## config.mk

```make
export PLATFORM = asap7
export DESIGN_NAME = fully_connected_mac_flat
export DESIGN_NICKNAME = d
export VERILOG_FILES = /design/src/rtl/fully_connected_mac_if.sv /design/src/rtl/fully_connected_mac.sv /design/src/flat_wrapper.sv
export SDC_FILE = /design/constraint.sdc
export NUM_CORES = 2
export LEC_CHECK = 0
export ABC_AREA = 1
export BUFFER_PORTS_ARGS = -buffer_cell BUFx2_ASAP7_75t_R
export CAP_MARGIN = 15
export CELL_PAD_IN_SITES_DETAIL_PLACEMENT = 0
export CELL_PAD_IN_SITES_GLOBAL_PLACEMENT = 1
export CORE_MARGIN = 1
export CORE_UTILIZATION = 40
export CORNER = BC
export CTS_BUF_LIST = BUFx2_ASAP7_75t_R BUFx4_ASAP7_75t_R BUFx8_ASAP7_75t_R
export DETAILED_ROUTE_END_ITERATION = 10
export MAX_ROUTING_LAYER = M5
export PLACE_DENSITY_LB_ADDON = 0.1
export SETUP_SLACK_MARGIN = 10.0
export SYNTH_ARGS = -nofsm -noshare
export SYNTH_HDL_FRONTEND = slang
export SYNTH_SLANG_ARGS = --single-unit
```

## constraint.sdc

```tcl
# times in ps, capacitances in fF
create_clock -name clk -period 940 [get_ports clk]
set_input_delay 47 -clock clk [delete_from_list [all_inputs] [get_ports clk]]
set_output_delay 47 -clock clk [all_outputs]
set_load 5 [all_outputs]
```

## src/rtl/fully_connected_mac_if.sv

```systemverilog
// Handshake and operand bundle between a requester and the fully connected MAC engine.
interface fully_connected_mac_if #(
    parameter int FLATTENED_LENGTH          = 50,
    parameter int FULLYCONNECTED_DATA_WIDTH = 8,
    parameter int ACCUM_WIDTH               = 24
);
    logic                                                      start;
    logic [FLATTENED_LENGTH-1:0][FULLYCONNECTED_DATA_WIDTH-1:0] flattened_input;
    logic [FLATTENED_LENGTH-1:0][FULLYCONNECTED_DATA_WIDTH-1:0] fullyconnected_weights;
    logic [FULLYCONNECTED_DATA_WIDTH-1:0]                      fullyconnected_bias;
    logic                                                      busy;
    logic                                                      out_valid;
    logic                                                      out_ready;
    logic [ACCUM_WIDTH-1:0]                                    fc_result;

    modport master (
        output start, flattened_input, fullyconnected_weights, fullyconnected_bias, out_ready,
        input  busy, out_valid, fc_result
    );

    modport slave (
        input  start, flattened_input, fullyconnected_weights, fullyconnected_bias, out_ready,
        output busy, out_valid, fc_result
    );
endinterface

```

## src/rtl/fully_connected_mac.sv

```systemverilog
// Sequential signed multiply-accumulate for one fully connected neuron: captures operands on start,
// performs one MAC per cycle, then holds the (optionally ReLU-clamped) result on a valid/ready handshake.
module fully_connected_mac #(
    parameter int FLATTENED_LENGTH          = 50,
    parameter int FULLYCONNECTED_DATA_WIDTH = 8,
    parameter int ACCUM_WIDTH               = 24,
    parameter int APPLY_RELU                = 0
) (
    input logic                   clk,
    input logic                   rst,
    fully_connected_mac_if.slave  bus
);
    localparam int N     = FLATTENED_LENGTH;
    localparam int DW    = FULLYCONNECTED_DATA_WIDTH;
    localparam int AW    = ACCUM_WIDTH;
    localparam int IDX_W = (N > 1) ? $clog2(N) : 1;

    typedef enum logic [1:0] {
        ST_IDLE = 2'd0,
        ST_MAC  = 2'd1,
        ST_DONE = 2'd2
    } state_t;

    state_t                    state_q, state_d;
    logic [N-1:0][DW-1:0]      act_q, wgt_q;
    logic [IDX_W-1:0]          idx_q;
    logic [AW-1:0]             acc_q;
    logic [AW-1:0]             result_q;
    logic                      valid_q;
    logic                      busy_q;

    logic signed [2*DW-1:0]    prod_s;
    logic [AW-1:0]             acc_sum_s;
    logic                      capture_s, mac_s, last_s, handshake_s;

    function automatic logic [AW-1:0] relu_clamp(input logic [AW-1:0] v);
        if ((APPLY_RELU != 0) && v[AW-1]) begin
            return '0;
        end else begin
            return v;
        end
    endfunction

    // Full-precision signed product, sign-extended into the accumulator width
    assign prod_s    = $signed(act_q[idx_q]) * $signed(wgt_q[idx_q]);
    assign acc_sum_s = acc_q + {{(AW-2*DW){prod_s[2*DW-1]}}, prod_s};

    // State register
    always_ff @(posedge clk or negedge rst) begin
        if (!rst) begin
            state_q <= ST_IDLE;
        end else begin
            state_q <= state_d;
        end
    end

    // Next-state logic
    always_comb begin
        state_d = state_q;
        case (state_q)
            ST_IDLE: begin
                if (bus.start) state_d = ST_MAC;
                else           state_d = ST_IDLE;
            end
            ST_MAC: begin
                if (idx_q == IDX_W'(N-1)) state_d = ST_DONE;
                else                      state_d = ST_MAC;
            end
            ST_DONE: begin
                if (bus.out_ready) state_d = ST_IDLE;
                else               state_d = ST_DONE;
            end
            default: state_d = ST_IDLE;
        endcase
    end

    // Per-state datapath strobes
    always_comb begin
        capture_s   = 1'b0;
        mac_s       = 1'b0;
        last_s      = 1'b0;
        handshake_s = 1'b0;
        case (state_q)
            ST_IDLE: capture_s   = bus.start;
            ST_MAC: begin
                mac_s  = 1'b1;
                last_s = (idx_q == IDX_W'(N-1));
            end
            ST_DONE: handshake_s = valid_q && bus.out_ready;
            default: capture_s   = 1'b0;
        endcase
    end

    // Operand capture, accumulation and result/handshake registers
    always_ff @(posedge clk or negedge rst) begin
        if (!rst) begin
            act_q    <= '0;
            wgt_q    <= '0;
            idx_q    <= '0;
            acc_q    <= '0;
            result_q <= '0;
            valid_q  <= 1'b0;
            busy_q   <= 1'b0;
        end else begin
            busy_q <= (state_d != ST_IDLE);
            if (capture_s) begin
                act_q <= bus.flattened_input;
                wgt_q <= bus.fullyconnected_weights;
                acc_q <= {{(AW-DW){bus.fullyconnected_bias[DW-1]}}, bus.fullyconnected_bias};
                idx_q <= '0;
            end else if (mac_s) begin
                acc_q <= acc_sum_s;
                // idx returns to 0 after the last term so it never leaves the operand range
                idx_q <= last_s ? '0 : idx_q + IDX_W'(1);
            end else begin
                idx_q <= idx_q;
            end
            if (last_s) begin
                result_q <= relu_clamp(acc_sum_s);
                valid_q  <= 1'b1;
            end else if (handshake_s) begin
                valid_q  <= 1'b0;
            end else begin
                valid_q  <= valid_q;
            end
        end
    end

    assign bus.busy      = busy_q;
    assign bus.out_valid = valid_q;
    assign bus.fc_result = result_q;
endmodule
```

## src/flat_wrapper.sv

```systemverilog
// flat-port wrapper written by rule: the top's interface ports become plain ports
module fully_connected_mac_flat 
#(
    parameter int FLATTENED_LENGTH          = 50,
    parameter int FULLYCONNECTED_DATA_WIDTH = 8,
    parameter int ACCUM_WIDTH               = 24,
    parameter int APPLY_RELU                = 0
)
  (clk, rst, bus_start, bus_flattened_input, bus_fullyconnected_weights, bus_fullyconnected_bias, bus_out_ready, bus_busy, bus_out_valid, bus_fc_result);
  fully_connected_mac_if #(.FLATTENED_LENGTH(FLATTENED_LENGTH), .FULLYCONNECTED_DATA_WIDTH(FULLYCONNECTED_DATA_WIDTH), .ACCUM_WIDTH(ACCUM_WIDTH)) bus_i ();
  input logic clk;
  input logic rst;
  input wire logic [$bits(bus_i.start)-1:0] bus_start;
  input wire logic [$bits(bus_i.flattened_input)-1:0] bus_flattened_input;
  input wire logic [$bits(bus_i.fullyconnected_weights)-1:0] bus_fullyconnected_weights;
  input wire logic [$bits(bus_i.fullyconnected_bias)-1:0] bus_fullyconnected_bias;
  input wire logic [$bits(bus_i.out_ready)-1:0] bus_out_ready;
  output wire logic [$bits(bus_i.busy)-1:0] bus_busy;
  output wire logic [$bits(bus_i.out_valid)-1:0] bus_out_valid;
  output wire logic [$bits(bus_i.fc_result)-1:0] bus_fc_result;
  assign bus_i.start = bus_start;
  assign bus_i.flattened_input = bus_flattened_input;
  assign bus_i.fullyconnected_weights = bus_fullyconnected_weights;
  assign bus_i.fullyconnected_bias = bus_fullyconnected_bias;
  assign bus_i.out_ready = bus_out_ready;
  assign bus_busy = bus_i.busy;
  assign bus_out_valid = bus_i.out_valid;
  assign bus_fc_result = bus_i.fc_result;
  fully_connected_mac #(.FLATTENED_LENGTH(FLATTENED_LENGTH), .FULLYCONNECTED_DATA_WIDTH(FULLYCONNECTED_DATA_WIDTH), .ACCUM_WIDTH(ACCUM_WIDTH), .APPLY_RELU(APPLY_RELU)) u_core (.clk(clk), .rst(rst), .bus(bus_i));
endmodule
```

==> metrics.cfg <==
[clock_network]
root_buffer=BUFx8
clock_path_buffers=3
cts_tree=built
cts_made_buffers=104
clkTransAtPathRegs_ps=12
clkSinkCount=858
htreeDepth=3
clock_latency_ps=85

[hold_path]
holdPathStages=4
worstHoldStart=bus_flattened_input[213]
min-delay-path-class=input port to register
holdPathEnd=u_core.act_q[213]$_DFFE_PN0P_

[cells_and_area]
final_net_count=9888
n_fill_cell=9907
drive_above_1_share=0.427
fin_area_mm2=0.00101
num_antenna_cells=0
utilization=0.568
area_growth_pct=41.4

[timing]
slew_headroom=-0.201
setup_tns_ps=0
postLayoutSetupSlackWorst_ps=43.4
period_needed_ps=897
rsz0062_at_grt=no
worst_pin_slew_ps=384
hold_viol_final=0
fmax_mhz=1120
finalSetupViolCount=0
drv_slew=133
finalCritPeriodShare=0.954
skew_ps=9.21

[place]
dp_slack_ps=-6.95
io_buffer_count=837
place_area_um2=808
place_congestion=0.642
dpl.hpwl_um=16200

[logic_synthesis]
netlist_top_cells_count=1120 x NOR2x1, 1060 x AO21x1, 858 x DFFASRHQNx1
synth_top_flop_cell=DFFASRHQNx1
synth_area_leaders=DFFASRHQNx1 46%, NOR2x1 14%, AO21x1 13%
synth_top_area_share=0.455
ys_seq_elements=858
syn_inst=5101
synthArstFlopShare=1.00
ys_types=45
avgSynthCellArea_um2=0.140
synth_warnings=1
synth_seq_area_share=0.455
synth_area_leader_cell=DFFASRHQNx1
syn_area_um2=715
synth_most_common_cell=NOR2x1

[die]
num_rows=156
dieArea_mm2=0.00196
core_area_mm2=0.00178
die_w_um=44.3
die_h_um=44.3
start_util=0.402
ios=838

[worst_setup_path]
r2r_slack_ps=43
slowest_delay_ps=59
reg2reg_to=u_core.acc_q[17]$_DFFE_PN0P_
cp_max_fo=104
cp-end-kind=register
r2r-start=u_core.idx_q[2]$_DFFE_PN0P_
crit_type=register to register
path_common_cell=INVx1
r2r_cells=38
crit_slowest_cell=DFFASRHQNx1
crit_path_start_kind=register
required_ps=1003
worstPathArrival_ps=959

[route]
drc=0
drtIter0Drc=1491
ant_nets=0
vias=64314
avgViaCountPerCell=6.77
routedWlPerCell_um=2.49
drt_pass1_iterations=4
wl_um=23700

[grt]
grt_pass1_vias=54825
grt_pass1_wl_um=33500
grt_max_degree=123
grt_overflow_total=0
grt_util_all_layers=0.181

[flow_run]
maxCapViolCount=0

[outcome]
violations=max-slew violations
status=complete, but fails checks

==> logic make-up (layout without fill, tap and decap cells) <==
group	count (synthesis)	after routing	share of synthesized area
AOI/OAI and AO/OA	1839	1839	0.261
and+or+nand+nor	1485	1485	0.186
DFF	858	858	0.455
buffers and inverters	795	3945	0.0671
xor gates and xnor gates	70	70	0.0157
adders and majority gates	53	53	0.0144
other	1	858	0.0000612
==> worst max-delay path by stage <==
stage,start,end,depth (start not counted),slack (ps)
CTS,u_core.idx_q[0]$_DFFE_PN0P_,u_core.acc_q[21]$_DFFE_PN0P_,38,10
detailed placement,u_core.idx_q[0]$_DFFE_PN0P_,u_core.acc_q[19]$_DFFE_PN0P_,31,-7
finish,u_core.idx_q[2]$_DFFE_PN0P_,u_core.acc_q[17]$_DFFE_PN0P_,38,43
global placement,u_core.idx_q[0]$_DFFE_PN0P_,u_core.acc_q[19]$_DFFE_PN0P_,31,1
global route,u_core.idx_q[0]$_DFFE_PN0P_,u_core.acc_q[21]$_DFFE_PN0P_,39,13
floorplan,u_core.idx_q[1]$_DFFE_PN0P_,u_core.acc_q[21]$_DFFE_PN0P_,46,11
==> repair_timing <==
item | 4_1_cts | 5_1_grt
resized for setup | 0 | 1
endpoints found under the setup margin | 14 | 20
setup buffers | 2 | 8
pin swaps | 2 | 4
hold endpoints to repair | 888 | 335
hold buffers | 1426 | 949
==> worst max-delay path, delay by kind of cell, from the launching register on <==
kind / cells / cell delay (ps)
flip-flops: 1 / 59
buffers and inverters: 7 / 137
adder cells (fa/ha/maj): 3 / 71
AO/OA/AOI/OAI: 14 / 290
XOR/XNOR: 4 / 113
AND/OR/NAND/NOR: 10 / 127
==> area by class of cell <==
class	instances	area, um^2	share of cell area
flip-flops and latches	858	325	0.322
well taps	391	11.4	0.0113
inverters	435	19.3	0.0192
clock inverters	15	1.62	0.00160
multi-input cells	3447	341	0.338
repair buffers	3326	248	0.245
tie cells	858	37.5	0.0371
clock buffers	169	25.9	0.0256
==> flip-flops by register name, indices dropped and copies added, names as in the netlist <==
register,count
u_core.bus.busy,1
u_core.wgt_q,400
u_core.state_q,2
u_core.bus.fc_result,24
u_core.idx_q,6
u_core.bus.out_valid,1
u_core.acc_q,24
u_core.act_q,400
==> placed cells by master, fill, tap and decap left out, types with 2 or more instances in the layout <==
master and instances:
AND2x2 66, AND3x1 35, AO21x1 1058, AO21x2 2, AO221x1 73, AO22x1 6, AO32x1 15, AOI211x1 9
AOI21x1 221, AOI221x1 5, AOI22x1 27, BUFx16f 2, BUFx2 3247, BUFx3 64, BUFx6f 47, BUFx8 134
DFFASRHQNx1 858, FAx1 46, INVx1 426, INVx2 10, INVx3 7, INVx4 2, MAJx2 7, NAND2x1 174
NAND2x2 7, NAND3x1 14, NOR2x1 1118, NOR2x2 14, NOR3x1 12, OA211x2 26, OA21x2 127, OA221x2 6
OA22x2 5, OAI21x1 250, OAI22x1 9, OR2x2 40, TIEHIx1 858, XNOR2x2 6, XOR2x2 64
==> metal layers <==
metal / track usage / up-vias / wire (um)
M7: - / - / 0
M6: - / 0 / 0
M5: 0.0299 / 0 / 863
M4: 0.0397 / 719 / 2370
M3: 0.277 / 4183 / 11500
M2: 0.336 / 35722 / 9000
M1: - / 23690 / -
==> through the flow <==
| stage | hold slack (ps) | std cells |
|---|---|---|
| after floorplan | 30.1 | 5958 |
| after global placement | 38.5 | 6928 |
| after detailed placement | 38.7 | 6928 |
| after CTS | -31.8 | 8540 |
| after global routing | -0.684 | 9499 |
| final | 4.09 | 9499 |
Power is not shown: default switching activity piles up to over one toggle a cycle in this logic, so the estimate is an artifact.
